This run uses the IHP SG13G2 PDK with a modified .lib file. The gates' delay, capacitance and power values were changed, so the results differ from those of the original IHP SG13G2. The other PDK files (.lef, .gds, wire RC) are unchanged.

File: src/rtl/qspi_bus_arbiter.sv
// qspi_bus_arbiter: arbitrates fetch and data requests onto the shared quad-SPI
// engine, decodes each address to flash or PSRAM, and enforces a chip-select
// deselect gap after every completed transaction.
module qspi_bus_arbiter #(
    parameter logic [31:0] FLASH_BASE_ADDR = 32'h00000000,
    parameter logic [31:0] PSRAM_BASE_ADDR = 32'h01000000,
    parameter int          CS_GAP_CYCLES   = 2,
    parameter int          STARVE_LIMIT    = 3
) (
    input  logic        clk,
    input  logic        rst,
    input  logic        if_req,
    input  logic [31:0] if_addr,
    output logic        if_gnt,
    output logic        if_done,
    output logic        if_err,
    input  logic        dm_req,
    input  logic [31:0] dm_addr,
    input  logic        dm_we,
    output logic        dm_gnt,
    output logic        dm_done,
    output logic        dm_err,
    output logic        eng_start,
    output logic [23:0] eng_addr,
    output logic        eng_we,
    output logic        eng_psram,
    input  logic        eng_done,
    output logic        busy
);

    localparam int STARVE_W = (STARVE_LIMIT < 1) ? 1 : $clog2(STARVE_LIMIT + 1);
    localparam logic [STARVE_W-1:0] STARVE_MAX = STARVE_W'(STARVE_LIMIT);
    localparam logic [3:0] GAP_LOAD = 4'(CS_GAP_CYCLES);

    typedef enum logic [2:0] {
        S_IDLE,
        S_START,
        S_WAIT,
        S_DONE,
        S_GAP,
        S_ERR
    } state_t;

    state_t                r_state;
    logic                  r_owner;
    logic [3:0]            r_gapCnt;
    logic [STARVE_W-1:0]   r_starveCnt;

    state_t                w_nextState;
    logic                  w_nextOwner;
    logic [3:0]            w_nextGap;
    logic [STARVE_W-1:0]   w_nextStarve;
    logic [23:0]           w_nextAddr;
    logic                  w_nextWe;
    logic                  w_nextPsram;
    logic                  w_inGrant;

    logic                  w_dataWins;
    logic [31:0]           w_selAddr;
    logic                  w_selWe;
    logic                  w_flashHit;
    logic                  w_psramHit;
    logic                  w_illegal;

    // Data normally wins; fetch is forced once it has lost STARVE_LIMIT times in a row.
    assign w_dataWins = dm_req && !(if_req && (r_starveCnt == STARVE_MAX));
    assign w_selAddr  = w_dataWins ? dm_addr : if_addr;
    assign w_selWe    = w_dataWins && dm_we;
    assign w_flashHit = (w_selAddr[31:24] == FLASH_BASE_ADDR[31:24]);
    assign w_psramHit = (w_selAddr[31:24] == PSRAM_BASE_ADDR[31:24]);
    // Flash has priority on overlapping bases, so a write that hits flash is rejected.
    assign w_illegal  = !(w_flashHit || w_psramHit) || (w_selWe && w_flashHit);

    // FSM state and bookkeeping registers.
    always_ff @(posedge clk or posedge rst) begin
        if (rst) begin
            r_state     <= S_IDLE;
            r_owner     <= 1'b0;
            r_gapCnt    <= 4'd0;
            r_starveCnt <= '0;
        end else begin
            r_state     <= w_nextState;
            r_owner     <= w_nextOwner;
            r_gapCnt    <= w_nextGap;
            r_starveCnt <= w_nextStarve;
        end
    end

    // Next-state, arbitration decision and latched command for the engine.
    always_comb begin
        w_nextState  = r_state;
        w_nextOwner  = r_owner;
        w_nextGap    = r_gapCnt;
        w_nextStarve = r_starveCnt;
        w_nextAddr   = eng_addr;
        w_nextWe     = eng_we;
        w_nextPsram  = eng_psram;

        case (r_state)
            S_IDLE: begin
                if (if_req || dm_req) begin
                    w_nextOwner = w_dataWins;
                    w_nextAddr  = w_selAddr[23:0];
                    w_nextWe    = w_selWe;
                    w_nextPsram = !w_flashHit && w_psramHit;
                    if (w_dataWins && if_req) begin
                        w_nextStarve = (r_starveCnt == STARVE_MAX) ? r_starveCnt
                                                                   : r_starveCnt + 1'b1;
                    end else begin
                        w_nextStarve = '0;
                    end
                    w_nextState = w_illegal ? S_ERR : S_START;
                end
            end
            S_START: begin
                w_nextState = S_WAIT;
            end
            S_WAIT: begin
                if (eng_done) begin
                    w_nextState = S_DONE;
                end
            end
            S_DONE: begin
                if (CS_GAP_CYCLES > 0) begin
                    w_nextState = S_GAP;
                    w_nextGap   = GAP_LOAD;
                end else begin
                    w_nextState = S_IDLE;
                end
            end
            S_GAP: begin
                if (r_gapCnt <= 4'd1) begin
                    w_nextState = S_IDLE;
                    w_nextGap   = 4'd0;
                end else begin
                    w_nextGap   = r_gapCnt - 4'd1;
                end
            end
            S_ERR: begin
                w_nextState = S_IDLE;
            end
            default: begin
                w_nextState = S_IDLE;
            end
        endcase

        w_inGrant = (w_nextState == S_START) || (w_nextState == S_WAIT) ||
                    (w_nextState == S_DONE);
    end

    // Outputs are registered from the next state so they line up with the state they describe.
    always_ff @(posedge clk or posedge rst) begin
        if (rst) begin
            if_gnt    <= 1'b0;
            if_done   <= 1'b0;
            if_err    <= 1'b0;
            dm_gnt    <= 1'b0;
            dm_done   <= 1'b0;
            dm_err    <= 1'b0;
            eng_start <= 1'b0;
            eng_addr  <= 24'd0;
            eng_we    <= 1'b0;
            eng_psram <= 1'b0;
            busy      <= 1'b0;
        end else begin
            if_gnt    <= w_inGrant && !w_nextOwner;
            dm_gnt    <= w_inGrant && w_nextOwner;
            if_done   <= ((w_nextState == S_DONE) || (w_nextState == S_ERR)) && !w_nextOwner;
            dm_done   <= ((w_nextState == S_DONE) || (w_nextState == S_ERR)) && w_nextOwner;
            if_err    <= (w_nextState == S_ERR) && !w_nextOwner;
            dm_err    <= (w_nextState == S_ERR) && w_nextOwner;
            eng_start <= (w_nextState == S_START);
            eng_addr  <= w_nextAddr;
            eng_we    <= w_nextWe;
            eng_psram <= w_nextPsram;
            busy      <= (w_nextState != S_IDLE);
        end
    end

endmodule
File: config.mk
export PLATFORM = ihp-sg13g2
export DESIGN_NAME = qspi_bus_arbiter
export DESIGN_NICKNAME = d
export VERILOG_FILES = /design/src/rtl/qspi_bus_arbiter.sv
export SDC_FILE = /design/constraint.sdc
export NUM_CORES = 1
export LEC_CHECK = 0
export BUFFER_PORTS_ARGS = -buffer_cell sg13g2_buf_2
export CAP_MARGIN = 20
export CORE_ASPECT_RATIO = 1.2
export CORE_MARGIN = 20
export CORE_UTILIZATION = 50
export CTS_CLUSTER_DIAMETER = 60
export DETAILED_ROUTE_END_ITERATION = 16
export HOLD_SLACK_MARGIN = 0.05
export LIB_FILES = /design/modified/sg13g2_stdcell_typ_1p20V_25C.lib
export MAX_ROUTING_LAYER = Metal4
export PLACE_DENSITY = 0.83
export SLEW_MARGIN = 25
export SYNTH_ARGS = -nofsm -noshare
export SYNTH_HDL_FRONTEND = slang
export SYNTH_SLANG_ARGS = --single-unit
File: constraint.sdc
create_clock -name clk -period 6.4 [get_ports clk]
set_input_delay 0.32 -clock clk [delete_from_list [all_inputs] [get_ports clk]]
set_output_delay 0.32 -clock clk [all_outputs]
set_load 0.01 [all_outputs]
File: ihp-sg13g2_excerpts/config.mk
# Excerpt of ihp-sg13g2/config.mk
# A value set with ?= is a default, which the design's own settings replace.
export DONT_USE_CELLS += \
sg13g2_lgcp_1 \
sg13g2_sighold \
sg13g2_slgcp_1 \
sg13g2_dfrbp_2
export MIN_ROUTING_LAYER    ?= Metal2
export MAX_ROUTING_LAYER    ?= Metal5
File: ihp-sg13g2_excerpts/tech.lef
# Excerpt of ihp-sg13g2/lef/sg13g2_tech.lef
LAYER Metal2
  TYPE ROUTING ;
  DIRECTION VERTICAL ;
  PITCH 0.48 ;
  WIDTH 0.20 ;
END Metal2
LAYER Metal3
  TYPE ROUTING ;
  DIRECTION HORIZONTAL ;
  PITCH 0.42 ;
  WIDTH 0.20 ;
END Metal3
LAYER Metal4
  TYPE ROUTING ;
  DIRECTION VERTICAL ;
  PITCH 0.48 ;
  WIDTH 0.20 ;
END Metal4
LAYER Metal5
  TYPE ROUTING ;
  DIRECTION HORIZONTAL ;
  PITCH 0.42 ;
  WIDTH 0.20 ;
END Metal5
# Excerpt of ihp-sg13g2/lef/sg13g2_stdcell.lef
SITE CoreSite
  CLASS CORE ;
  SIZE 0.48 BY 3.78 ;
END CoreSite
File: ihp-sg13g2_excerpts/setRC.tcl
# Excerpt of ihp-sg13g2/setRC.tcl
# kohm/um and pF/um, for estimates until the routed wires are extracted.
set_layer_rc -layer Metal2 -resistance 2.53519E-03 -capacitance 1.69121E-04
set_layer_rc -layer Metal3 -resistance 1.54329E-03 -capacitance 1.82832E-04
set_layer_rc -layer Metal4 -resistance 6.31424E-04 -capacitance 1.66454E-04
set_layer_rc -layer Metal5 -resistance 6.84051E-04 -capacitance 8.57431E-05
set_wire_rc -signal -resistance 2.07259E-03 -capacitance 1.73072E-04
set_wire_rc -clock -resistance 2.48603E-03 -capacitance 1.44812E-04
File: ihp-sg13g2_excerpts/modified/cells.lib
/* Modified .lib (not the original IHP SG13G2 values) */
/* An excerpt, not the whole library; the values are the modified ones that the flow read. Cells:
   for some kinds of gate, the type with the most instances after synthesis (run 1). Some cells of
   the worst setup path after synthesis (run 1) are included. Some of that path's arcs have their
   delay table, with only the index points near the path's slews and loads. The other tables are
   samples, cut to their first index points. Other cells, attributes and tables are omitted. */
/* /design/modified/sg13g2_stdcell_typ_1p20V_25C.lib (modified) */
library (sg13g2_stdcell_typ_1p20V_25C) {
  delay_model : table_lookup;
  capacitive_load_unit (1,pf);
  leakage_power_unit : "1pW";
  time_unit : "1ns";
  voltage_unit : "1V";
  nom_voltage : 1.2;
  power_lut_template (POWER_7x7ds1) {
    variable_1 : input_transition_time;
    variable_2 : total_output_net_capacitance;
  }
  lu_table_template (TIMING_DELAY_7x7ds1) {
    variable_1 : input_net_transition;
    variable_2 : total_output_net_capacitance;
  }
  power_lut_template (passive_POWER_7x1ds1) {
    variable_1 : input_transition_time;
  }
  cell (sg13g2_a21oi_1) {
    area : 9.072;
    cell_leakage_power : 120.201;
    pin (Y) {
      direction : "output";
      function : "!((A1*A2)+B1)";
      timing () {
        related_pin : "A1";
        timing_sense : negative_unate;
        timing_type : combinational;
        cell_fall (TIMING_DELAY_7x7ds1) {
          index_1 ("0.174, 0.3294, 0.6408");
          index_2 ("0.001, 0.0234");
          values ( \
            "0.146804, 0.360369", \
            "0.189491, 0.459261", \
            "0.249076, 0.60681" \
          );
        }
      }
    }
    pin (A1) {
      direction : "input";
      capacitance : 0.0036167;
      rise_capacitance : 0.0035831;
      fall_capacitance : 0.0036503;
    }
    pin (A2) {
      direction : "input";
      capacitance : 0.00365939;
      rise_capacitance : 0.00371498;
      fall_capacitance : 0.00360379;
    }
    pin (B1) {
      direction : "input";
      capacitance : 0.00345395;
      rise_capacitance : 0.00353856;
      fall_capacitance : 0.00336935;
    }
  }
  cell (sg13g2_and2_2) {
    area : 10.8864;
    pin (X) {
      direction : "output";
      function : "(A*B)";
      timing () {
        related_pin : "B";
        timing_sense : positive_unate;
        timing_type : combinational;
        cell_fall (TIMING_DELAY_7x7ds1) {
          index_1 ("0.0966, 0.174, 0.3294");
          index_2 ("0.001, 0.0468, 0.078");
          values ( \
            "0.131268, 0.206641, 0.24755", \
            "0.163563, 0.241273, 0.282326", \
            "0.211565, 0.294083, 0.33542" \
          );
        }
      }
    }
    pin (A) {
      direction : "input";
      capacitance : 0.00281789;
      rise_capacitance : 0.00282233;
      fall_capacitance : 0.00281344;
    }
    pin (B) {
      direction : "input";
      capacitance : 0.00283407;
      rise_capacitance : 0.00289867;
      fall_capacitance : 0.00276948;
    }
  }
  cell (sg13g2_and4_2) {
    area : 16.3296;
    cell_leakage_power : 215.657;
    pin (X) {
      direction : "output";
      function : "(A*B*C*D)";
    }
    pin (A) {
      direction : "input";
      capacitance : 0.00263477;
      rise_capacitance : 0.00262509;
      fall_capacitance : 0.00264446;
    }
    pin (B) {
      direction : "input";
      capacitance : 0.00276676;
      rise_capacitance : 0.00281021;
      fall_capacitance : 0.00272333;
    }
    pin (C) {
      direction : "input";
      capacitance : 0.00276433;
      rise_capacitance : 0.00281806;
      fall_capacitance : 0.00271061;
    }
    pin (D) {
      direction : "input";
      capacitance : 0.00277178;
      rise_capacitance : 0.00283595;
      fall_capacitance : 0.00270761;
    }
  }
  cell (sg13g2_buf_16) {
    area : 45.36;
    cell_leakage_power : 1233;
    pin (X) {
      direction : "output";
      function : "A";
      timing () {
        related_pin : "A";
        timing_sense : positive_unate;
        timing_type : combinational;
        cell_fall (TIMING_DELAY_7x7ds1) {
          index_1 ("0.0186, 0.0966, 0.174");
          index_2 ("0.001, 0.3744");
          values ( \
            "0.114252, 0.234504", \
            "0.181284, 0.303877", \
            "0.22579, 0.352079" \
          );
        }
      }
      internal_power () {
        related_pin : "A";
        rise_power (POWER_7x7ds1) {
          index_1 ("0.0186, 0.0966, 0.174");
          index_2 ("0.001, 0.3744");
          values ( \
            "0.0981516, 0.109226", \
            "0.0966082, 0.104295", \
            "0.0981805, 0.102611" \
          );
        }
      }
    }
    pin (A) {
      direction : "input";
      capacitance : 0.0242109;
      rise_capacitance : 0.0246168;
      fall_capacitance : 0.0238049;
    }
  }
  cell (sg13g2_dfrbpq_1) {
    area : 48.9888;
    cell_leakage_power : 561.568;
    pin (Q) {
      direction : "output";
      function : "IQ";
      timing () {
        related_pin : "CLK";
        timing_sense : non_unate;
        timing_type : rising_edge;
        cell_rise (TIMING_DELAY_7x7ds1) {
          index_1 ("0.0186, 0.0966");
          index_2 ("0.001, 0.0234");
          values ( \
            "0.276672, 0.392154", \
            "0.343173, 0.459673" \
          );
        }
      }
    }
    pin (CLK) {
      direction : "input";
      capacitance : 0.00335131;
      rise_capacitance : 0.00359291;
      fall_capacitance : 0.00306944;
      internal_power () {
        rise_power (passive_POWER_7x1ds1) {
          index_1 ("0.0186, 0.0966, 0.174");
          values ( \
            "0.0143608, 0.0138587, 0.013893" \
          );
        }
      }
    }
    pin (D) {
      direction : "input";
      capacitance : 0.00171774;
      rise_capacitance : 0.00170553;
      fall_capacitance : 0.00172996;
    }
    pin (RESET_B) {
      direction : "input";
      capacitance : 0.00615486;
      rise_capacitance : 0.00616687;
      fall_capacitance : 0.00614484;
    }
    ff (IQ,IQN) {
      clear : "RESET_B'";
      clocked_on : "CLK";
      next_state : "D";
    }
  }
  cell (sg13g2_inv_1) {
    area : 5.4432;
    cell_leakage_power : 66.7834;
    pin (Y) {
      direction : "output";
      function : "!(A)";
      timing () {
        related_pin : "A";
        timing_sense : negative_unate;
        timing_type : combinational;
        cell_rise (TIMING_DELAY_7x7ds1) {
          index_1 ("0.0186, 0.0966, 0.174");
          index_2 ("0.001, 0.0234, 0.039");
          values ( \
            "0.0298188, 0.123101, 0.185799", \
            "0.0577584, 0.1847, 0.249896", \
            "0.071716, 0.233493, 0.306294" \
          );
        }
      }
    }
    pin (A) {
      direction : "input";
      capacitance : 0.0040431;
      rise_capacitance : 0.00411607;
      fall_capacitance : 0.00397015;
    }
  }
  cell (sg13g2_mux2_1) {
    area : 18.144;
    cell_leakage_power : 162.584;
    pin (X) {
      direction : "output";
      function : "(!S*A0)+(S*A1)";
      timing () {
        related_pin : "A0";
        timing_sense : positive_unate;
        timing_type : combinational;
        cell_rise (TIMING_DELAY_7x7ds1) {
          index_1 ("0.0186, 0.0966, 0.174");
          index_2 ("0.001, 0.0234, 0.039");
          values ( \
            "0.14075, 0.266564, 0.345647", \
            "0.20402, 0.330426, 0.409681", \
            "0.247074, 0.375072, 0.454581" \
          );
        }
      }
      internal_power () {
        related_pin : "S";
        rise_power (POWER_7x7ds1) {
          index_1 ("0.0186, 0.0966, 0.174");
          index_2 ("0.001, 0.0234");
          values ( \
            "0.00671681, 0.00699845", \
            "0.00664922, 0.00691658", \
            "0.00662613, 0.0068411" \
          );
        }
      }
    }
    pin (A0) {
      direction : "input";
      capacitance : 0.00311422;
      rise_capacitance : 0.00316177;
      fall_capacitance : 0.00306665;
    }
    pin (A1) {
      direction : "input";
      capacitance : 0.00323076;
      rise_capacitance : 0.00327813;
      fall_capacitance : 0.0031834;
    }
    pin (S) {
      direction : "input";
      capacitance : 0.00565635;
      rise_capacitance : 0.00570818;
      fall_capacitance : 0.00560451;
    }
  }
  cell (sg13g2_nand2_1) {
    area : 7.2576;
    cell_leakage_power : 73.121;
    pin (Y) {
      direction : "output";
      function : "!(A*B)";
    }
    pin (A) {
      direction : "input";
      capacitance : 0.00277049;
      rise_capacitance : 0.00281053;
      fall_capacitance : 0.00273045;
    }
    pin (B) {
      direction : "input";
      capacitance : 0.002859;
      rise_capacitance : 0.00297219;
      fall_capacitance : 0.00274579;
    }
  }
  cell (sg13g2_nand3_1) {
    area : 9.072;
    pin (Y) {
      direction : "output";
      function : "!(A*B*C)";
      timing () {
        related_pin : "C";
        timing_sense : negative_unate;
        timing_type : combinational;
        cell_fall (TIMING_DELAY_7x7ds1) {
          index_1 ("0.0966, 0.174");
          index_2 ("0.001, 0.0234, 0.039");
          values ( \
            "0.121853, 0.328932, 0.466271", \
            "0.146837, 0.367769, 0.506918" \
          );
        }
      }
    }
    pin (A) {
      direction : "input";
      capacitance : 0.00276458;
      rise_capacitance : 0.00279911;
      fall_capacitance : 0.00273005;
    }
    pin (B) {
      direction : "input";
      capacitance : 0.00288911;
      rise_capacitance : 0.00299031;
      fall_capacitance : 0.00278791;
    }
    pin (C) {
      direction : "input";
      capacitance : 0.00286;
      rise_capacitance : 0.00297624;
      fall_capacitance : 0.00274377;
    }
  }
  cell (sg13g2_nor2_1) {
    area : 7.2576;
    cell_leakage_power : 66.3388;
    pin (Y) {
      direction : "output";
      function : "!(A+B)";
      timing () {
        related_pin : "A";
        timing_sense : negative_unate;
        timing_type : combinational;
        cell_rise (TIMING_DELAY_7x7ds1) {
          index_1 ("0.0186, 0.0966, 0.174");
          index_2 ("0.001, 0.0234");
          values ( \
            "0.0629219, 0.259375", \
            "0.0984159, 0.30606", \
            "0.117702, 0.346794" \
          );
        }
      }
    }
    pin (A) {
      direction : "input";
      capacitance : 0.00310149;
      rise_capacitance : 0.00307242;
      fall_capacitance : 0.00313056;
    }
    pin (B) {
      direction : "input";
      capacitance : 0.00297744;
      rise_capacitance : 0.00305263;
      fall_capacitance : 0.00290225;
    }
  }
  cell (sg13g2_o21ai_1) {
    area : 9.072;
    cell_leakage_power : 134.238;
    pin (Y) {
      direction : "output";
      function : "!((A1+A2)*B1)";
      timing () {
        related_pin : "A1";
        timing_sense : negative_unate;
        timing_type : combinational;
        cell_rise (TIMING_DELAY_7x7ds1) {
          index_1 ("0.0186, 0.0966");
          index_2 ("0.001, 0.0234");
          values ( \
            "0.124994, 0.418182", \
            "0.178301, 0.47878" \
          );
        }
      }
    }
    pin (A1) {
      direction : "input";
      capacitance : 0.00411329;
      rise_capacitance : 0.0042263;
      fall_capacitance : 0.00400028;
    }
    pin (A2) {
      direction : "input";
      capacitance : 0.00407553;
      rise_capacitance : 0.0043036;
      fall_capacitance : 0.00384747;
    }
    pin (B1) {
      direction : "input";
      capacitance : 0.00391575;
      rise_capacitance : 0.00402554;
      fall_capacitance : 0.00380596;
    }
  }
  cell (sg13g2_or3_1) {
    area : 12.7008;
    cell_leakage_power : 98.7576;
    pin (X) {
      direction : "output";
      function : "(A+B+C)";
      timing () {
        related_pin : "A";
        timing_sense : positive_unate;
        timing_type : combinational;
        cell_rise (TIMING_DELAY_7x7ds1) {
          index_1 ("0.0186, 0.0966, 0.174");
          index_2 ("0.001, 0.0234");
          values ( \
            "0.0716576, 0.146739", \
            "0.117041, 0.192559", \
            "0.147895, 0.224626" \
          );
        }
      }
    }
    pin (A) {
      direction : "input";
      capacitance : 0.00306119;
      rise_capacitance : 0.00307368;
      fall_capacitance : 0.00304872;
    }
    pin (B) {
      direction : "input";
      capacitance : 0.0029826;
      rise_capacitance : 0.00302597;
      fall_capacitance : 0.00293924;
    }
    pin (C) {
      direction : "input";
      capacitance : 0.00283563;
      rise_capacitance : 0.00294928;
      fall_capacitance : 0.002722;
    }
  }
  cell (sg13g2_xnor2_1) {
    area : 14.5152;
    cell_leakage_power : 167.5;
    pin (Y) {
      direction : "output";
      function : "!(A^B)";
      timing () {
        related_pin : "A";
        timing_sense : non_unate;
        timing_type : combinational;
        cell_rise (TIMING_DELAY_7x7ds1) {
          index_1 ("0.0186, 0.0966");
          index_2 ("0.001, 0.0234");
          values ( \
            "0.0739787, 0.253524", \
            "0.111435, 0.297273" \
          );
        }
      }
    }
    pin (A) {
      direction : "input";
      capacitance : 0.00803916;
      rise_capacitance : 0.00808662;
      fall_capacitance : 0.0079917;
    }
    pin (B) {
      direction : "input";
      capacitance : 0.00727628;
      rise_capacitance : 0.00730674;
      fall_capacitance : 0.00724582;
    }
  }
}
(results with the modified .lib)
# Cells and area after synthesis (run 1), for the excerpt's cell types
# synth_cells_by_type
cell	count	total_area_um2
mux2_1	49	889.1
dfrbpq_1	44	2155.5
o21ai_1	13	117.9
nand2_1	12	87.1
nor2_1	10	72.6
nand3_1	8	72.6
a21oi_1	4	36.3
inv_1	4	21.8
buf_16	3	136.1
or3_1	3	38.1
and4_2	1	16.3
xnor2_1	1	14.5
and2_2	1	10.9
other types (17)	28	313.9
total	181	3982.6

# Cell delays on the worst setup path before layout (run 1)
# OpenSTA, ideal clock, no wires.
# synth_path_start
kind	register -> register
launch_clk_at_ns	0.0000
# synth_arcs
cell	arc	edge_in_out	input_transition_ns	load_cap_pF	arc_delay_ns	t_out_ns
dfrbpq_1	CLK->Q	rise->rise	0.0000	0.0161	0.3385	0.3385
nand3_1	C->Y	rise->fall	0.1330	0.0110	0.2293	0.5679
and2_2	B->X	fall->fall	0.1779	0.0238	0.2035	0.7714
buf_16	A->X	fall->fall	0.0634	0.0924	0.1826	0.9539
buf_16	A->X	fall->fall	0.0622	0.0487	0.1673	1.1212
o21ai_1	A1->Y	fall->rise	0.0479	0.0109	0.2763	1.3975
a21oi_1	A1->Y	rise->fall	0.2818	0.0017	0.1846	1.5821
# synth_capture
arrival_ns	1.5821
required_ns	6.1241
path_slack_ns	4.5420

(results with the modified .lib)
==> results.yml, run 1 <==
sta:
  finalSetupViolations: 0
  tightestPinTransition_ns: 0.486
  timing.fmax_mhz: 365
  number_of_pins_with_negative_max_slew_slack_in_the_final_report: 0
  max_slew_margin_pct: 80.6
  drv_fanout: 0
  period_minus_slack_ns: 2.74
  fin_skew_ns: 0.00988
  fin_worst_hold_slack_ns: 0.216
  final_min_period_over_clock_period_pct: 42.8
  tns_ns: 0
  hold_violations_final: 0
  setup_repair_after_global_routing_missed_its_margin: "false"
clocking:
  cts_resized: 0
  cts-root-buf: "sg13g2_buf_4"
  post-cts-setup-buffer-count: 0
  cts_inserted_buffers: 9
  insertion_delay_ns: 0.49
  cts_num_sinks: 44
  clock_path_buffers: 2
  cts.reportedPaths.clkPinSlew_ns: 0.10
  cts-htree-levels: 3
  tritoncts: "done"
  cts.hold.buffers_added: 0
synthesis:
  synth_area_per_cell_um2: 22.0
  syn-cell-area_um2: 3980
  yosysMostFrequentCell: "sg13g2_mux2_1"
  netlist_top_cells_area: "sg13g2_dfrbpq_1 (54%), sg13g2_mux2_1 (22%), sg13g2_buf_16 (3.4%)"
  ys_seq_area_share_pct: 54.1
  synthesis.yosys.warnings: 1
  synthesized_nets: 251
  synth_commonest_cells: "sg13g2_mux2_1 (49), sg13g2_dfrbpq_1 (44), sg13g2_o21ai_1 (13)"
  netlist.area_leader.share_pct: 54.1
  synthDominantAreaCellType: "sg13g2_dfrbpq_1"
  yosys_most_used_dff: "sg13g2_dfrbpq_1"
  cells_after_synth: 181
  yosysUniqueCellTypes: 30
  synth_seq_cells: 44
place:
  place_inst: 291
  port_buffers: 103
  hpwl_um: 6970
  place_area_um2: 4830
  finalWeightedCongestion: 0.751
cells_and_area:
  final_layout_size_suffix_gt1_share_pct: 40.5
  fin_nets: 372
  flow.area_growth_from_synthesis_pct: 25.6
  layout.cells.non_filler: 304
  fin_area_um2: 5000
  insertedDiodeCount: 0
min_path:
  min_path_type: "primary input to flop"
  hold-path-endpoint: "r_state[0]"
  hold_path_startpoint: "eng_done"
  worst_hold_path_cells: 3
die:
  die_x_um: 121
  tapCellCount: 0
  rows: 25
  chipHeight_um: 138
  starting_utilization_of_the_core_area_pct: 52.0
  fp.dieArea_um2: 16700
  io-pin-count: 104
  core_region_area_um2: 7670
setup_path:
  critical_path.reg2reg.endpoint: "eng_addr[19]"
  r2r-start: "r_state[2]"
  setup.reg_to_reg.worst_slack_ns: 3.66
  critical_path_arrival_ns: 3.02
  setup.worst_path.start_class: "flop"
  crit_path_max_fanout: 8
  worst_setup_path_end_kind: "flop"
  setup.worst_path.class: "flop to flop"
  ff2ff_path_depth: 5
  worst_ep_required_time_ns: 6.68
routing:
  avgRoutedWirePerCell_um: 27.4
  detailedRoute.firstIterationViolations: 105
  via_per_inst: 5.49
  ant_nets: 0
  dr_total_vias: 1669
  drc: 0
  firstDrtPassIters: 4
  wirelength_um: 8330
grt:
  grt_first_pass_wirelength_um: 12600
  grt_max_degree: 9
  gr-usage-all-layers_pct: 9.61
  grt_antenna_before_repair: 0
  grt_overflow: 0
  grt_pass1_vias: 1843
power_and_ir_drop:
  p_per_area_nw_per_um2: 237
  power.static_leakage_uw: 0.202
  ir_drop_uv: 1910
  power.total_uw: 1180
run:
  drv_cap: 0
outcome:
  outcome: "completed"
==> through the flow <==
| stage | utilization [%] | worst slack, ns |
|---|---|---|
| floorplan | - | 4.18 |
| global placement | 63.1 | 3.79 |
| detailed placement | 63.1 | 3.71 |
| CTS | 65.2 | 3.66 |
| global route | 65.2 | 3.50 |
| finish | 65.2 | 3.66 |
==> logic make-up (layout without fill, tap and decap cells) <==
logic type             count (synthesis)  count (layout)  share of synthesized area, %
AO/OA/AOI/OAI                         19              19                          4.51
flip-flops                            44              44                          54.1
buffers and inverters                 10             133                          5.01
multiplexers                          49              49                          22.3
AND/OR/NAND/NOR                       58              58                          13.7
XOR/XNOR                               1               1                         0.364
==> worst max path at each step <==
| stage | endpoint | startpoint | cells past startpoint |
|---|---|---|---|
| finish | eng_addr[19] | r_state[2] | 5 |
| global route | eng_addr[19] | r_state[2] | 5 |
| CTS | eng_addr[19] | r_state[2] | 5 |
| detailed placement | eng_addr[19] | r_state[2] | 5 |
| global placement | eng_addr[18] | if_req | 7 |
| floorplan | busy | rst | 1 |
==> per-layer routing <==
layer   vias to the layer above  track usage (%)  routed length [um]
Metal5                        -                -                   0
Metal4                        0                0                  22
Metal3                        6             11.5                3890
Metal2                      741             16.8                4420
Metal1                      922                -                   -
==> critical path: stages, from the launching register on <==
cell and delay (ns):
sg13g2_dfrbpq_1 0.48, sg13g2_or3_1 0.24, sg13g2_nor2_2 0.27, sg13g2_buf_1 0.51
sg13g2_buf_1 0.58, sg13g2_mux2_1 0.45
==> flip-flops by register name (all words and copies together), names as in the netlist <==
register / count
busy: 1
dm_err: 1
eng_psram: 1
r_owner: 1
eng_we: 1
eng_addr: 24
eng_start: 1
if_gnt: 1
r_starveCnt: 2
dm_gnt: 1
dm_done: 1
if_done: 1
r_gapCnt: 4
if_err: 1
r_state: 3
==> report_power, final <==
part	internal (uW)	switching, uW
clock network	84.7	67.1
logic	161	138
registers	686	46.6
==> cell usage in the layout, fill, tap and decap left out, types with 4 or more instances in the layout <==
cell             Yosys  final
sg13g2_buf_2         2    107
sg13g2_a21oi_1       4      4
sg13g2_buf_4         0      9
sg13g2_nand2_1      12     12
sg13g2_nand3_1       8      8
sg13g2_inv_1         4      4
sg13g2_dfrbpq_1     44     44
sg13g2_o21ai_1      13     13
sg13g2_nor2_1       10     10
sg13g2_mux2_1       49     49
sg13g2_buf_1         0     13
==> cell type report <==
| type | instances | area (um2) |
|---|---|---|
| Clock buffer | 13 | 167 |
| Fill cell | 382 | 2670 |
| Inverter | 4 | 21.8 |
| Multi-Input combinational cell | 127 | 1630 |
| Sequential cell | 44 | 2160 |
| Timing Repair Buffer | 116 | 1030 |
No activity file was read; power rests on OpenSTA's default activity.
==> run 2: changes to the inputs <==
Settings changed: ABC_AREA from default to 1, CORE_UTILIZATION 50 to 48, PLACE_DENSITY 0.83 to 0.81.
Clock period 6.4 ns to 2.7 ns, I/O delays scaled along.
(results with the modified .lib)
==> results.yml, run 2 <==
synthesis:
  yosys_most_used_dff: "sg13g2_dfrbpq_1"
  synth_seq_cells: 44
  yosysUniqueCellTypes: 23
  cells_after_synth: 239
  synthDominantAreaCellType: "sg13g2_dfrbpq_1"
  synthesis.yosys.warnings: 1
  synth_area_per_cell_um2: 15.8
  synthesized_nets: 309
  netlist_top_cells_area: "sg13g2_dfrbpq_1 (57%), sg13g2_nand2_1 (8.5%), sg13g2_a22oi_1 (7.2%)"
  netlist.area_leader.share_pct: 57.1
  syn-cell-area_um2: 3770
  synth_commonest_cells: "sg13g2_dfrbpq_1 (44), sg13g2_nand2_1 (44), sg13g2_inv_1 (39)"
  ys_seq_area_share_pct: 57.1
place:
  finalWeightedCongestion: 0.727
  port_buffers: 103
  hpwl_um: 7610
  place_area_um2: 4760
grt:
  grt_antenna_before_repair: 0
  grt_overflow: 0
  grt_max_degree: 9
  grt_first_pass_wirelength_um: 16700
  grt_pass1_vias: 2357
  gr-usage-all-layers_pct: 12.9
setup_path:
  crit_path_max_fanout: 8
  critical_path_arrival_ns: 2.91
  setup.worst_path.class: "primary input to flop"
  setup.reg_to_reg.worst_slack_ns: 0.15
  setup.worst_path.start_class: "primary input"
  worst_setup_path_end_kind: "flop"
  worst_ep_required_time_ns: 3.00
power_and_ir_drop:
  ir_drop_uv: 3460
  p_per_area_nw_per_um2: 524
  power_report.internal_total_uw: 2260
  portion_of_total_power_attributed_to_combinational_logic_pct: 30.0
  p_seq_share_pct: 57.6
  power.switching_fraction_pct: 25.1
  p_clk_share_pct: 12.4
  power.static_leakage_uw: 0.151
  power.total_uw: 3010
  netSwitchingPower_uw: 755
routing:
  avgRoutedWirePerCell_um: 26.4
  via_per_inst: 5.57
  drc: 0
  dr_total_vias: 2340
  firstDrtPassIters: 4
  wirelength_um: 11100
  ant_nets: 0
  detailedRoute.firstIterationViolations: 193
cells_and_area:
  max_flop_register: "eng_addr"
  insertedDiodeCount: 0
  largest_registers_in_the_final_layout: "eng_addr: 24 flops, r_gapCnt: 4 flops, r_state: 3 flops"
  utilization_of_the_core_after_routing_pct: 78.5
  fin_area_um2: 5740
  mostFrequentLayoutCells: "sg13g2_buf_2 (110), sg13g2_dlygate4sd3_1 (48), sg13g2_nand2_1 (44), sg13g2_dfrbpq_1 (44), sg13g2_inv_1 (39)"
  flow.area_growth_from_synthesis_pct: 52.1
  number_of_flip_flops_under_the_largest_register_name: 24
  layout.cells.most_common: "sg13g2_buf_2"
  final_layout_size_suffix_gt1_share_pct: 29.8
  fillCellCount: 289
  fin_nets: 488
sta:
  max_slew_margin_pct: 81.0
  fin_skew_ns: 0.0127
  period_minus_slack_ns: 2.61
  setup_repair_after_global_routing_missed_its_margin: "true"
  hold_violations_final: 0
  number_of_pins_with_negative_max_slew_slack_in_the_final_report: 0
  timing.fmax_mhz: 383
  finalSetupViolations: 0
  drv_fanout: 0
  final_min_period_over_clock_period_pct: 96.6
  tightestPinTransition_ns: 0.475
  fin_worst_hold_slack_ns: 0.0619
clocking:
  insertion_delay_ns: 0.51
  clock_path_buffers: 2
  cts_inserted_buffers: 9
  cts.reportedPaths.clkPinSlew_ns: 0.10
  tritoncts: "done"
  cts-htree-levels: 3
  cts_num_sinks: 44
  cts-root-buf: "sg13g2_buf_4"
run:
  drv_cap: 0
min_path:
  min_path_type: "primary input to flop"
die:
  starting_utilization_of_the_core_area_pct: 51.6
  rows: 24
  io-pin-count: 104
  fp.dieArea_um2: 16600
  die_x_um: 121
  core_region_area_um2: 7320
  chipHeight_um: 137
  tapCellCount: 0
outcome:
  outcome: "completed"
run 2: critical path: stages:
cell,delay [ns]
sg13g2_dlygate4sd3_1,0.65
sg13g2_buf_2,0.22
sg13g2_nand3_1,0.24
sg13g2_nand2_2,0.25
sg13g2_buf_2,0.31
sg13g2_a21oi_1,0.16
sg13g2_a22oi_1,0.18
sg13g2_dlygate4sd3_1,0.76
run 2: cell families (layout without fill, tap and decap cells):
logic type,after synthesis,after routing,share of synthesized area (%)
AOI/OAI and AO/OA,57,57,15.0
buffers and inverters,51,232,9.28
DFF,44,44,57.1
muxes,1,1,0.481
and+or+nand+nor,86,86,18.1
run 2: power groups by stage:
stage,combinational [uW],clock [uW],sequential [uW]
floorplan,418,0,1780
global placement,766,0,1750
detailed placement,801,0,1750
CTS,867,376,1730
global route,985,398,1750
finish,903,372,1740
run 2: per-stage QoR:
stage	setup slack, ns	instances	TNS (ns)
finish	0.0914	420	0
detailed placement	0.336	356	0
floorplan	0.663	239	0
global placement	0.516	356	0
global route	-0.0185	420	-0.0185
CTS	0.118	417	0
run 2: per-layer routing:
metal / global-route usage [%] / wire [um]
Metal3: 12.5 / 4370
Metal4: 1.65 / 898
Metal5: - / 0
Metal2: 24.7 / 5830
run 2: repair_timing:
action / CTS / global route
hold buffers: 48 / 0
resized for setup: 0 / 2
setup buffers: 0 / 3
endpoints found under the hold margin: 29 / 0
setup endpoints to repair: 0 / 2
run 2: cell type report:
type | instances | area [um2] | area share [%]
multi-input cells | 144 | 1270 | 22.1
inverters | 41 | 230 | 4.01
flip-flops and latches | 44 | 2160 | 37.5
repair buffers | 178 | 1920 | 33.4
clock buffers | 13 | 167 | 2.91
run 2: worst paths after layout:
check	cells after the start	from	to
max	8	if_req	eng_addr[15]
min	3	if_addr[0]	eng_addr[0]
max in group asynchronous	4	rst	r_gapCnt[0]
max reg2reg	8	r_state[1]	eng_addr[16]
min in group asynchronous	3	rst	r_gapCnt[2]
min reg2reg	2	r_gapCnt[3]	r_gapCnt[3]
==> run 3: changes to the inputs <==
Settings changed: PLACE_DENSITY 0.81 to 0.8.
(results with the modified .lib)
==> results.yml, run 3 (synthesis results as in run 2) <==
outcome:
  outcome: "completed"
clocking:
  cts.hold.buffers_added: 45
  clock_path_buffers: 2
  cts-root-buf: "sg13g2_buf_4"
  cts_inserted_buffers: 9
  tritoncts: "done"
  cts.reportedPaths.clkPinSlew_ns: 0.10
  cts-htree-levels: 3
  post-cts-setup-buffer-count: 0
  cts_resized: 0
  cts_num_sinks: 44
  insertion_delay_ns: 0.51
power_and_ir_drop:
  power.static_leakage_uw: 0.153
  p_per_area_nw_per_um2: 528
  ir_drop_uv: 6490
  power.total_uw: 2990
sta:
  period_minus_slack_ns: 2.46
  finalSetupViolations: 0
  final_min_period_over_clock_period_pct: 91.2
  tightestPinTransition_ns: 0.488
  hold_violations_final: 0
  tns_ns: 0
  setup_repair_after_global_routing_missed_its_margin: "false"
  drv_fanout: 0
  timing.fmax_mhz: 406
  fin_worst_hold_slack_ns: 0.0524
  fin_skew_ns: 0.0193
  max_slew_margin_pct: 80.6
  number_of_pins_with_negative_max_slew_slack_in_the_final_report: 0
run:
  drv_cap: 0
die:
  starting_utilization_of_the_core_area_pct: 51.6
  rows: 24
  chipHeight_um: 137
  core_region_area_um2: 7320
  die_x_um: 121
  io-pin-count: 104
  fp.dieArea_um2: 16600
  tapCellCount: 0
place:
  finalWeightedCongestion: 0.725
  port_buffers: 103
  hpwl_um: 7530
grt:
  grt_first_pass_wirelength_um: 16500
  grt_overflow: 0
  grt_antenna_before_repair: 0
  grt_max_degree: 9
  grt_pass1_vias: 2322
  gr-usage-all-layers_pct: 12.7
setup_path:
  r2r-start: "r_state[1]"
  timing.critical_path.from: "r_state[1]"
  setup.reg_to_reg.worst_slack_ns: 0.24
  setup.worst_path.class: "flop to flop"
  ff2ff_path_depth: 8
  crit_path_max_fanout: 7
  critical_path_arrival_ns: 2.72
  critical_path.reg2reg.endpoint: "eng_addr[1]"
  worst_ep_required_time_ns: 2.96
  setup.worst_path.start_class: "flop"
  worst_setup_path_end_kind: "flop"
cells_and_area:
  largest_registers_in_the_final_layout: "eng_addr: 24 flops, r_gapCnt: 4 flops, r_state: 3 flops"
  fillCellCount: 306
  layout.cells.most_common: "sg13g2_buf_2"
  final_layout_size_suffix_gt1_share_pct: 29.8
  number_of_flip_flops_under_the_largest_register_name: 24
  mostFrequentLayoutCells: "sg13g2_buf_2 (108), sg13g2_dlygate4sd3_1 (45), sg13g2_nand2_1 (44), sg13g2_dfrbpq_1 (44), sg13g2_inv_1 (39)"
  fin_nets: 481
  flow.area_growth_from_synthesis_pct: 50.0
  insertedDiodeCount: 0
  max_flop_register: "eng_addr"
routing:
  route.metal4.wl_um: 692
  wirelength_um: 11000
  drc: 0
  via_per_inst: 5.68
  ant_nets: 0
  detailedRoute.firstIterationViolations: 195
  route.top_layer_used: "Metal4"
  drt-metal2-wl_um: 6110
  metal3RoutedLength_um: 4190
  dr_total_vias: 2345
  firstDrtPassIters: 4
  avgRoutedWirePerCell_um: 26.6
min_path:
  min_path_type: "primary input to flop"
  hold_path_startpoint: "eng_done"
  worst_hold_path_cells: 3
  hold-path-endpoint: "r_state[0]"
## run 3: layout make-up
cell class	count	area (um2)	share of cell area [%]
flip-flops and latches	44	2160	38.1
repair buffers	171	1840	32.5
multi-input cells	144	1270	22.4
clock buffers	13	167	2.95
inverters	41	230	4.07
## run 3: metal layers
| metal | vias up | track usage, % |
|---|---|---|
| Metal1 | 1160 | - |
| Metal5 | - | - |
| Metal3 | 109 | 12.2 |
| Metal4 | 0 | 0.275 |
| Metal2 | 1076 | 25.6 |
## run 3: power by group
| group | total, uW | internal, uW | switching (uW) |
|---|---|---|---|
| logic | 869 | 402 | 467 |
| registers | 1740 | 1630 | 114 |
| clock network | 379 | 201 | 178 |
## run 3: worst max-delay path by stage
| stage | end | slack, ns | cells past startpoint |
|---|---|---|---|
| 3_5_place_dp | eng_addr[1] | 0.39 | 8 |
| 3_3_place_gp | eng_addr[1] | 0.55 | 8 |
| 2_1_floorplan | busy | 0.66 | 1 |
| 6_report | eng_addr[1] | 0.24 | 8 |
| 5_1_grt | eng_addr[1] | 0.06 | 8 |
| 4_1_cts | eng_addr[1] | 0.33 | 8 |
## run 3: stage by stage
stage	utilization (%)	worst slack [ns]	instances	instance area (um2)
6_report	77.4	0.238	413	5660
4_1_cts	77.4	0.331	413	5660
2_1_floorplan	-	0.663	239	3770
3_5_place_dp	65.0	0.394	355	4760
3_3_place_gp	65.0	0.551	355	4760
5_1_grt	77.4	0.0565	413	5660
## run 3: worst max-delay path: stages, from the launching register on
cell	delay, ns
sg13g2_dfrbpq_1	0.42
sg13g2_nor2_2	0.16
sg13g2_nand2_2	0.12
sg13g2_a21oi_2	0.34
sg13g2_inv_4	0.16
sg13g2_buf_1	0.29
sg13g2_buf_1	0.31
sg13g2_a21oi_1	0.22
sg13g2_a22oi_1	0.18
